--- src/rtl/systolic_pkg.sv ---
// Shared types and timing helpers for the systolic array scheduler and its operand buffers.
package systolic_pkg;

    localparam int DEFAULT_BIT_WIDTH = 8;

    typedef logic [DEFAULT_BIT_WIDTH-1:0] operand_t;

    typedef enum logic [2:0] {
        IDLE,
        CLEAR,
        FEED,
        DRAIN,
        DONE
    } sched_state_t;

    function automatic int feedLen(input int dim);
        return 2 * dim - 1;
    endfunction

    // Covers the DIM-1 hops to the far corner, the cell commit latency and the
    // extra cycle of the feeder's own output register in front of the mesh edge.
    function automatic int drainLen(input int dim, input int cellLat);
        return dim + cellLat;
    endfunction

endpackage

--- src/rtl/systolic_skew_buf.sv ---
// DIM x DIM operand buffer with a write port and a diagonally skewed read port.
module systolic_skew_buf #(
    parameter int BIT_WIDTH = 8,
    parameter int DIM       = 4,
    parameter int IDX_W     = 2,
    parameter int T_W       = 3
) (
    input  logic                     clk_i,
    input  logic                     reset_i,
    input  logic                     wrEn_i,
    input  logic [IDX_W-1:0]         wrRow_i,
    input  logic [IDX_W-1:0]         wrCol_i,
    input  logic [BIT_WIDTH-1:0]     wrData_i,
    input  logic [T_W-1:0]           rdT_i,
    input  logic                     colMajor_i,
    output logic [DIM-1:0]           rdEn_o,
    output logic [DIM*BIT_WIDTH-1:0] rdData_o
);

    logic [BIT_WIDTH-1:0] mem_q [DIM][DIM];

    // Indices beyond DIM-1 are only reachable when DIM is not a power of two; they are dropped.
    always_ff @(posedge clk_i) begin
        if (reset_i) begin
            for (int r = 0; r < DIM; r++) begin
                for (int c = 0; c < DIM; c++) begin
                    mem_q[r][c] <= '0;
                end
            end
        end else if (wrEn_i && (int'(wrRow_i) < DIM) && (int'(wrCol_i) < DIM)) begin
            mem_q[wrRow_i][wrCol_i] <= wrData_i;
        end
    end

    // Lane i carries element k = t - i of its row (A) or column (B) while 0 <= k < DIM.
    always_comb begin
        rdEn_o   = '0;
        rdData_o = '0;
        for (int i = 0; i < DIM; i++) begin
            int k;
            k = int'(rdT_i) - i;
            if ((k >= 0) && (k < DIM)) begin
                rdEn_o[i] = 1'b1;
                if (colMajor_i) begin
                    rdData_o[i*BIT_WIDTH +: BIT_WIDTH] = mem_q[IDX_W'(k)][IDX_W'(i)];
                end else begin
                    rdData_o[i*BIT_WIDTH +: BIT_WIDTH] = mem_q[IDX_W'(i)][IDX_W'(k)];
                end
            end
        end
    end

endmodule

--- src/rtl/systolic_array_sched.sv ---
// Scheduler/feeder for a DIM x DIM systolic mesh: clears the accumulators, streams skewed A/B edges, pulses done.
module systolic_array_sched
    import systolic_pkg::*;
#(
    parameter int BIT_WIDTH = 8,
    parameter int DIM       = 4,
    parameter int CELL_LAT  = 1
) (
    input  logic                     clk,
    input  logic                     reset,
    input  logic                     start,
    output logic                     busy,
    output logic                     done,
    input  logic                     ld_en,
    input  logic                     ld_sel,
    input  logic [$clog2(DIM)-1:0]   ld_row,
    input  logic [$clog2(DIM)-1:0]   ld_col,
    input  logic [BIT_WIDTH-1:0]     ld_data,
    output logic                     arr_clr,
    output logic [DIM-1:0]           en_in_a,
    output logic [DIM*BIT_WIDTH-1:0] in_a,
    output logic [DIM-1:0]           en_in_b,
    output logic [DIM*BIT_WIDTH-1:0] in_b
);

    localparam int IDX_W     = $clog2(DIM);
    localparam int CNT_W     = $clog2(2 * DIM);
    localparam int FEED_LEN  = feedLen(DIM);
    localparam int DRAIN_LEN = drainLen(DIM, CELL_LAT);

    sched_state_t           state_q;
    logic [CNT_W-1:0]       feedT_q;
    logic [CNT_W-1:0]       feedT_d;
    logic [CNT_W-1:0]       drainCnt_q;
    logic                   busy_q;
    logic                   done_q;
    logic                   arrClr_q;
    logic [DIM-1:0]         enA_q;
    logic [DIM-1:0]         enB_q;
    logic [DIM*BIT_WIDTH-1:0] inA_q;
    logic [DIM*BIT_WIDTH-1:0] inB_q;

    logic                   wrEn;
    logic [DIM-1:0]         skewEnA;
    logic [DIM-1:0]         skewEnB;
    logic [DIM*BIT_WIDTH-1:0] skewDataA;
    logic [DIM*BIT_WIDTH-1:0] skewDataB;

    assign wrEn    = ld_en && ((state_q == IDLE) || (state_q == DONE));
    // The skew ports look up the step about to be registered, so the edges change with the counter.
    assign feedT_d = (state_q == FEED) ? feedT_q + CNT_W'(1) : '0;

    systolic_skew_buf #(
        .BIT_WIDTH (BIT_WIDTH),
        .DIM       (DIM),
        .IDX_W     (IDX_W),
        .T_W       (CNT_W)
    ) bufA (
        .clk_i      (clk),
        .reset_i    (reset),
        .wrEn_i     (wrEn && !ld_sel),
        .wrRow_i    (ld_row),
        .wrCol_i    (ld_col),
        .wrData_i   (ld_data),
        .rdT_i      (feedT_d),
        .colMajor_i (1'b0),
        .rdEn_o     (skewEnA),
        .rdData_o   (skewDataA)
    );

    systolic_skew_buf #(
        .BIT_WIDTH (BIT_WIDTH),
        .DIM       (DIM),
        .IDX_W     (IDX_W),
        .T_W       (CNT_W)
    ) bufB (
        .clk_i      (clk),
        .reset_i    (reset),
        .wrEn_i     (wrEn && ld_sel),
        .wrRow_i    (ld_row),
        .wrCol_i    (ld_col),
        .wrData_i   (ld_data),
        .rdT_i      (feedT_d),
        .colMajor_i (1'b1),
        .rdEn_o     (skewEnB),
        .rdData_o   (skewDataB)
    );

    always_ff @(posedge clk) begin
        if (reset) begin
            state_q    <= IDLE;
            feedT_q    <= '0;
            drainCnt_q <= '0;
            busy_q     <= 1'b0;
            done_q     <= 1'b0;
            arrClr_q   <= 1'b0;
            enA_q      <= '0;
            enB_q      <= '0;
            inA_q      <= '0;
            inB_q      <= '0;
        end else begin
            arrClr_q <= 1'b0;
            done_q   <= 1'b0;
            enA_q    <= '0;
            enB_q    <= '0;
            inA_q    <= '0;
            inB_q    <= '0;
            unique case (state_q)
                IDLE: begin
                    if (start) begin
                        state_q  <= CLEAR;
                        arrClr_q <= 1'b1;
                        busy_q   <= 1'b1;
                    end
                end
                CLEAR: begin
                    state_q <= FEED;
                    feedT_q <= feedT_d;
                    enA_q   <= skewEnA;
                    enB_q   <= skewEnB;
                    inA_q   <= skewDataA;
                    inB_q   <= skewDataB;
                end
                FEED: begin
                    if (feedT_q == CNT_W'(FEED_LEN - 1)) begin
                        state_q    <= DRAIN;
                        drainCnt_q <= '0;
                    end else begin
                        feedT_q <= feedT_d;
                        enA_q   <= skewEnA;
                        enB_q   <= skewEnB;
                        inA_q   <= skewDataA;
                        inB_q   <= skewDataB;
                    end
                end
                DRAIN: begin
                    if (drainCnt_q == CNT_W'(DRAIN_LEN - 1)) begin
                        state_q <= DONE;
                        busy_q  <= 1'b0;
                        done_q  <= 1'b1;
                    end else begin
                        drainCnt_q <= drainCnt_q + CNT_W'(1);
                    end
                end
                DONE: begin
                    state_q <= IDLE;
                end
                default: begin
                    state_q <= IDLE;
                end
            endcase
        end
    end

    assign busy    = busy_q;
    assign done    = done_q;
    assign arr_clr = arrClr_q;
    assign en_in_a = enA_q;
    assign en_in_b = enB_q;
    assign in_a    = inA_q;
    assign in_b    = inB_q;

endmodule

--- config.mk ---
export PLATFORM = asap7
export DESIGN_NAME = systolic_array_sched
export DESIGN_NICKNAME = d
export VERILOG_FILES = /design/src/rtl/systolic_pkg.sv /design/src/rtl/systolic_skew_buf.sv /design/src/rtl/systolic_array_sched.sv
export SDC_FILE = /design/constraint.sdc
export NUM_CORES = 1
export LEC_CHECK = 0
export BUFFER_PORTS_ARGS = -buffer_cell BUFx2_ASAP7_75t_R
export CAP_MARGIN = 10
export CORE_ASPECT_RATIO = 0.9
export CORE_MARGIN = 1
export CORE_UTILIZATION = 60
export CORNER = TC
export DETAILED_ROUTE_END_ITERATION = 8
export GPL_TIMING_DRIVEN = 0
export PLACE_DENSITY = 0.92
export SLEW_MARGIN = 20
export SYNTH_ARGS = -nofsm -noshare
export SYNTH_HDL_FRONTEND = slang
export SYNTH_SLANG_ARGS = --single-unit
--- constraint.sdc ---
# times in ps, capacitances in fF
create_clock -name clk -period 400 [get_ports clk]
set_input_delay 0 -clock clk [delete_from_list [all_inputs] [get_ports clk]]
set_output_delay 0 -clock clk [all_outputs]
set_load 10 [all_outputs]
==> summary.md, run 1 <==
| Metric | Value |
|---|---|
| Post-detail-place hpwl | 3397 µm |
| DRT Pass-1 Iters | 4 |
| CTS tree | built |
| Synth area leaders | DFFHQNx1 41%, AO21x1 7.1%, BUFx2 6.2% |
| Post-CTS Setup Bufs | 0 |
| DR iter-0 viols | 555 |
| Status | finished, final reports clean |
| Antenna-violating nets left | 0 |
| Critical path required time | 489 ps |
| CTS HTree Levels | 1 |
| Layout area overhead | 12.86% |
| Die ar. | about 380 µm² |
| Design area | between 200 and 250 µm² |
| Commonest non-fill, non-tap cells in the layout | 317 x BUFx2, 256 x DFFHQNx1, 148 x AO21x1, 128 x INVx1, 99 x NOR2x1 |
| Critical Path End Type | flop |
| Number of synthesized register bits | 256 |
| Nets@finish | about 1600 |
| Root Buffer Master | BUFx4 |
| Longest Clk Path Bufs | 3 |
| Worst skew pair latency | 104 ps |
| Overall routing resource usage | between 15 and 20% |
| Fraction of final layout cells with drive strength greater than 1 | 33.21% |
| Reg2reg end | bufB.mem_q[2][19]$_SDFFCE_PN0P_ |
| Largest net degree at the start of global routing | 15 |
| Peak supply drop | 0.002980 V |
| R2r startpoint | state_q[0]$_SDFFE_PP0P_ |
| Avg Cell Area, Syn | between 0.1 and 0.15 µm² |
| Max-cap viol count | 0 |
| Last weighted congestion value of the routability-driven placer | 0.6648 |
| CP Data Arrival Time | 430 ps |
| Routed wire length | 4981 µm |
| CTS clk-pin slew, worst paths | 17 ps |
| Antenna Cells | 0 |
| Non-Filler Instances | 1740 |
| Num ports | 92 |
| Hold_sp | ld_data[5] |
| CTS sink count | about 260 |
| Peak Freq | 2.931 GHz |
| Synthesis warning total | 1 |
| Commonest non-fill, non-tap cell in the layout | BUFx2 |
| DR WL/cell | approximately 2.9 µm |
| Seq/Total Area, Yosys | 40.92% |
| Wire length on M2 | 1390 µm |
| Area leader, netlist | DFFHQNx1 |
| Initial Util | 61.52% |
| Startpoint types | flop |
| Worst setup path start | state_q[0]$_SDFFE_PP0P_ |
| Post-CTS Hold Buffers | 82 |
| DR WL M3 | 2312 µm |
| DP Area | 191.7 µm² |
| Final hold vios | 0 |
| Syn Inst Count | approximately 1400 |
| Vias in the first global route | between 10000 and 15000 |
| R2R setup slack | 59 ps |
| Cells after DPL | 1601 |
| Crit path to | bufB.mem_q[2][19]$_SDFFCE_PN0P_ |
| R2r worst-path depth | 7 |
| # port buffers | 70 |
| Die H | ~19 µm |
| CTS Buf Count | 30 |
| Final setup viols | 0 |
| Row count | 60 |
| Total congestion overflow | 0 |
| Area share of the largest cell type after synthesis | between 40% and 50% |
| P per Cell Area | 8295 nW/µm² |
| Fin crit share | 85.28% |
| TNS Setup | 0 ps |
| Library cells used by synthesis | 34 |
| Slew headroom | between 70% and 80% |
| Slew @ Worst Pin | 78.55 ps |
| P_leak | just under 200 nW |
| Post-CTS sizing | 0 |
| Via count | between 15000 and 20000 |
| WL M4 | 1041 µm |
| Pwr Total | 0.001708 W |
| Synth Cell Area | roughly 180 µm² |
| Min Tclk post-route | roughly 340 ps |
| Final clock skew | 7.783 ps |
| Slew Limit Fails | 0 |
| RSZ-0062 raised after global routing | no |
| First-pass GRT wire length | 7238 µm |
| Vias per std cell | 8.684 |
| Core ar. | 296.6 µm² |
| DRC | 0 |
| Die X | 20.38 µm |
| Min-delay worst type | in -> reg |
| Crit Path Class | reg -> reg |
| CP Max Fanout | 10 |
-- registers in the layout, indices dropped and copies added, names as in the netlist, 3 cells and up --
signal / count
bufA.mem_q: 128
bufB.mem_q: 64
in_a: 32
in_b: 16
en_in_b: 4
drainCnt_q: 3
feedT_q: 3
state_q: 3
-- critical path, cell delays in order (launching register included) --
cell,delay [ps]
DFFHQNx1,81
NAND2x1,37
OR5x1,69
BUFx2,41
OR4x1,42
BUFx2,22
OAI21x1,8
BUFx2,22
-- how the worst min path moves through the flow --
stage                                      endpoint  slack [ps]  depth (start not counted)
floorplan                        arr_clr$_SDFF_PP0_           4                          1
global placement                 arr_clr$_SDFF_PP0_          27                          2
detailed placement               arr_clr$_SDFF_PP0_          27                          2
CTS                 bufB.mem_q[3][18]$_SDFFCE_PN0P_         0.3                          8
global route                     arr_clr$_SDFF_PP0_         0.3                          7
finish              bufB.mem_q[1][21]$_SDFFCE_PN0P_           3                          8
-- final cells by class --
class                           instances  area, µm²
Tap cell                              120      3.499
Timing Repair Buffer                  154      11.23
Fill cell                            1374      90.66
Clock inverter                          3     0.2479
Clock buffer                           52      7.829
Buffer                                175      13.34
Tie cell                               16     0.6998
Inverter                              129      5.657
Sequential cell                       256      74.65
Multi-Input combinational cell        835      88.75
-- cell families after synthesis --
kind of cell	after synthesis	synth area share (%)
xor gates and xnor gates	7	0.6234
and+or+nand+nor	404	21.54
other	1	0.02398
DFF	256	40.92
buffers and inverters	304	10.41
AOI/OAI and AO/OA	424	26.48
-- report_power, final --
group          leakage [nW]  internal, W  switching [W]
clock                  10.7     0.000366       0.000278
combinational           130    0.0000919       0.000190
sequential             56.1     0.000776     0.00000700
total                   196      0.00123       0.000475
-- per-layer routing --
metal	vias to the layer above	global-route usage [%]	part of all wire [%]
M7	-	0	0
M6	0	0	0.26
M5	11	4.035	4.5
M4	273	7.241	21
M1	5409	-	-
M3	1778	30.35	46
M2	7640	33.63	28
-- stage by stage --
step / hold WS (ps) / worst slack (ps) / utilization, %
2_1_floorplan: 3.587 / 125.0 / -
3_3_place_gp: 26.86 / 91.75 / 64.64
3_5_place_dp: 27.36 / 88.36 / 64.64
4_1_cts: 0.2535 / 67.57 / 69.38
5_1_grt: 0.3147 / 56.24 / 69.43
6_report: 2.716 / 58.86 / 69.43
-- synthesized netlist by cell type (all sizes together) --
cell      n
AND2      8
AND3     39
AND4     70
AND5     57
AO21    156
AO211    11
AO221    77
AOI21    50
AOI211    1
AOI221    1
BUF     175
DFFHQN  256
INV     129
NAND2    14
NOR2    105
OA21     26
OA211    52
OAI21    50
OR2      34
OR3      31
OR4      42
OR5       4
TIELO     1
XNOR2     6
XOR2      1
(Power assumes the default switching activity.)
==> run 2: changes to the inputs <==
--- a/config.mk
+++ b/config.mk
@@ -7,13 +7,15 @@
 export LEC_CHECK = 0
 export BUFFER_PORTS_ARGS = -buffer_cell BUFx2_ASAP7_75t_R
 export CAP_MARGIN = 10
+export CELL_PAD_IN_SITES_DETAIL_PLACEMENT = 0
+export CELL_PAD_IN_SITES_GLOBAL_PLACEMENT = 2
 export CORE_ASPECT_RATIO = 0.9
 export CORE_MARGIN = 1
-export CORE_UTILIZATION = 60
+export CORE_UTILIZATION = 44
 export CORNER = TC
 export DETAILED_ROUTE_END_ITERATION = 8
 export GPL_TIMING_DRIVEN = 0
-export PLACE_DENSITY = 0.92
+export PLACE_DENSITY = 0.95
 export SLEW_MARGIN = 20
 export SYNTH_ARGS = -nofsm -noshare
 export SYNTH_HDL_FRONTEND = slang
==> summary.md, run 2 (synthesis results as in run 1) <==
| Metric | Value |
|---|---|
| DR iter-0 viols | roughly 450 |
| Commonest non-fill, non-tap cell in the layout | BUFx2 |
| CTS tree | built |
| CP Data Arrival Time | 401 ps |
| Row count | 71 |
| Final clock skew | 7.189 ps |
| P_sw | 0.0004651 W |
| Critical path required time | around 470 ps |
| Antenna-violating nets left | 0 |
| Status | finished, final reports clean |
| DP Area | 192.3 µm² |
| P per Cell Area | 8164 nW/µm² |
| Startpoint types | flop |
| DR WL/cell | roughly 3.1 µm |
| Num ports | between 90 and 100 |
| Longest Clk Path Bufs | 3 |
| Cells after DPL | 1623 |
| Post-placement setup slack | 78.05 ps |
| Slew Limit Fails | 0 |
| Clock share of power | 35.4% |
| Final hold vios | 0 |
| Hold Slack | 2.293 ps |
| Core ar. | 411.0 µm² |
| Commonest non-fill, non-tap cells in the layout | 271 x BUFx2, 256 x DFFHQNx1, 148 x AO21x1, 128 x INVx1, 99 x NOR2x1 |
| DRT Pass-1 Iters | 4 |
| Slew headroom | about 76% |
| Largest Register | bufA.mem_q |
| Fin crit share | 83.86% |
| Total congestion overflow | 0 |
| CTS clk-pin slew, worst paths | 18 ps |
| Layout area overhead | 10.48% |
| Peak Freq | 2.981 GHz |
| Combinational Power Share | roughly 17% |
| Overall routing resource usage | between 10% and 20% |
| Wire length on M2 | 1942 µm |
| Antenna Cells | 0 |
| Worst skew pair latency | roughly 90 ps |
| CTS sink count | 256 |
| Critical Path End Type | flop |
| Die ar. | 500.2 µm² |
| Initial Util | between 40% and 50% |
| RSZ-0062 raised after global routing | no |
| Max FFs per register | around 130 |
| Final setup margin | approximately 65 ps |
| DRC | 0 |
| Hold Path Cell Cnt | 7 |
| WL M4 | 722 µm |
| CP Max Fanout | 10 |
| Die H | 21.32 µm |
| Min-delay worst type | in -> reg |
| Root Buffer Master | BUFx8 |
| Nets@finish | about 1600 |
| TNS Setup | 0 ps |
| Post-CTS sizing | 0 |
| Largest net degree at the start of global routing | 22 |
| CTS HTree Levels | 1 |
| Top routing layer used | M6 |
| DR WL M3 | about 2400 µm |
| First-pass GRT wire length | 7518 µm |
| Seq pwr share | 47.6% |
| Sw Ratio | 28.26% |
| Vias per std cell | around 8.7 |
| P_leak | 190.7 nW |
| Max-cap viol count | 0 |
| Slew @ Worst Pin | 77.02 ps |
| Post-detail-place hpwl | about 3700 µm |
| R2r worst-path depth | 6 |
| CTS Buf Count | 16 |
| Crit Path Class | reg -> reg |
| Via count | about 15000 |
| Peak supply drop | 0.004494 V |
| Last weighted congestion value of the routability-driven placer | 0.6317 |
| Non-Filler Instances | 1691 |
| Fraction of final layout cells with drive strength greater than 1 | 30.15% |
| Routed wire length | ~5300 µm |
| Internal power | about 0.0012 W |
| Vias in the first global route | roughly 13000 |
| Design area | 201.6 µm² |
| Min Tclk post-route | 335.4 ps |
| Final setup viols | 0 |
| # port buffers | 70 |
| Die X | about 23 µm |
## run 2: power groups by stage
stage          clock (W)  sequential (W)  combinational, W
6_report        0.000582        0.000783          0.000281
5_1_grt         0.000604        0.000782          0.000287
4_1_cts         0.000586        0.000785          0.000275
3_5_place_dp           0        0.000809          0.000268
3_3_place_gp           0        0.000809          0.000268
2_1_floorplan          0        0.000807          0.000210
## run 2: final timing paths
path / start / endpoint / slack (ps)
worst max-delay path: state_q[0]$_SDFFE_PP0P_ / in_a[10]$_SDFF_PP0_ / 65
worst min-delay path: ld_data[3] / bufB.mem_q[2][19]$_SDFFCE_PN0P_ / 2
worst max register to register: state_q[0]$_SDFFE_PP0P_ / in_a[10]$_SDFF_PP0_ / 65
worst min register to register: bufA.mem_q[3][27]$_SDFFCE_PN0P_ / bufA.mem_q[3][27]$_SDFFCE_PN0P_ / 66
## run 2: through the flow
step / util (%) / power (W)
finish: 49.04 / 0.001646
global route: 49.04 / 0.001674
CTS: 49.04 / 0.001646
detailed placement: 46.80 / 0.001077
global placement: 46.80 / 0.001076
floorplan: - / 0.001018
## run 2: timing repair
| action | 4_1_cts | 5_1_grt |
|---|---|---|
| setup buffers | 0 | 0 |
| hold buffers | 42 | 0 |
| hold endpoints to repair | 198 | 0 |
## run 2: layout make-up
type                    count  area (µm²)
plain buffers             175       13.34
clock buffers              26       6.153
fillers                  2158       209.4
inverters                 129       5.657
multi-input cells         835       88.75
flip-flops and latches    256       74.65
well taps                 142       4.141
tie cells                  16      0.6998
repair buffers            112       8.165
## run 2: critical path, stage by stage (launching register included)
cell and delay (ps):
DFFHQNx1 83, INVx1 27, BUFx3 33, OR4x1 64, BUFx2 48, AO221x1 40, AOI21x1 14
## run 2: per-layer routing
metal	GRT usage, %	vias to the layer above
M7	0	-
M6	0	0
M5	2.201	6
M4	3.876	161
M3	23.81	1268
M2	29.47	8014
M1	-	5284
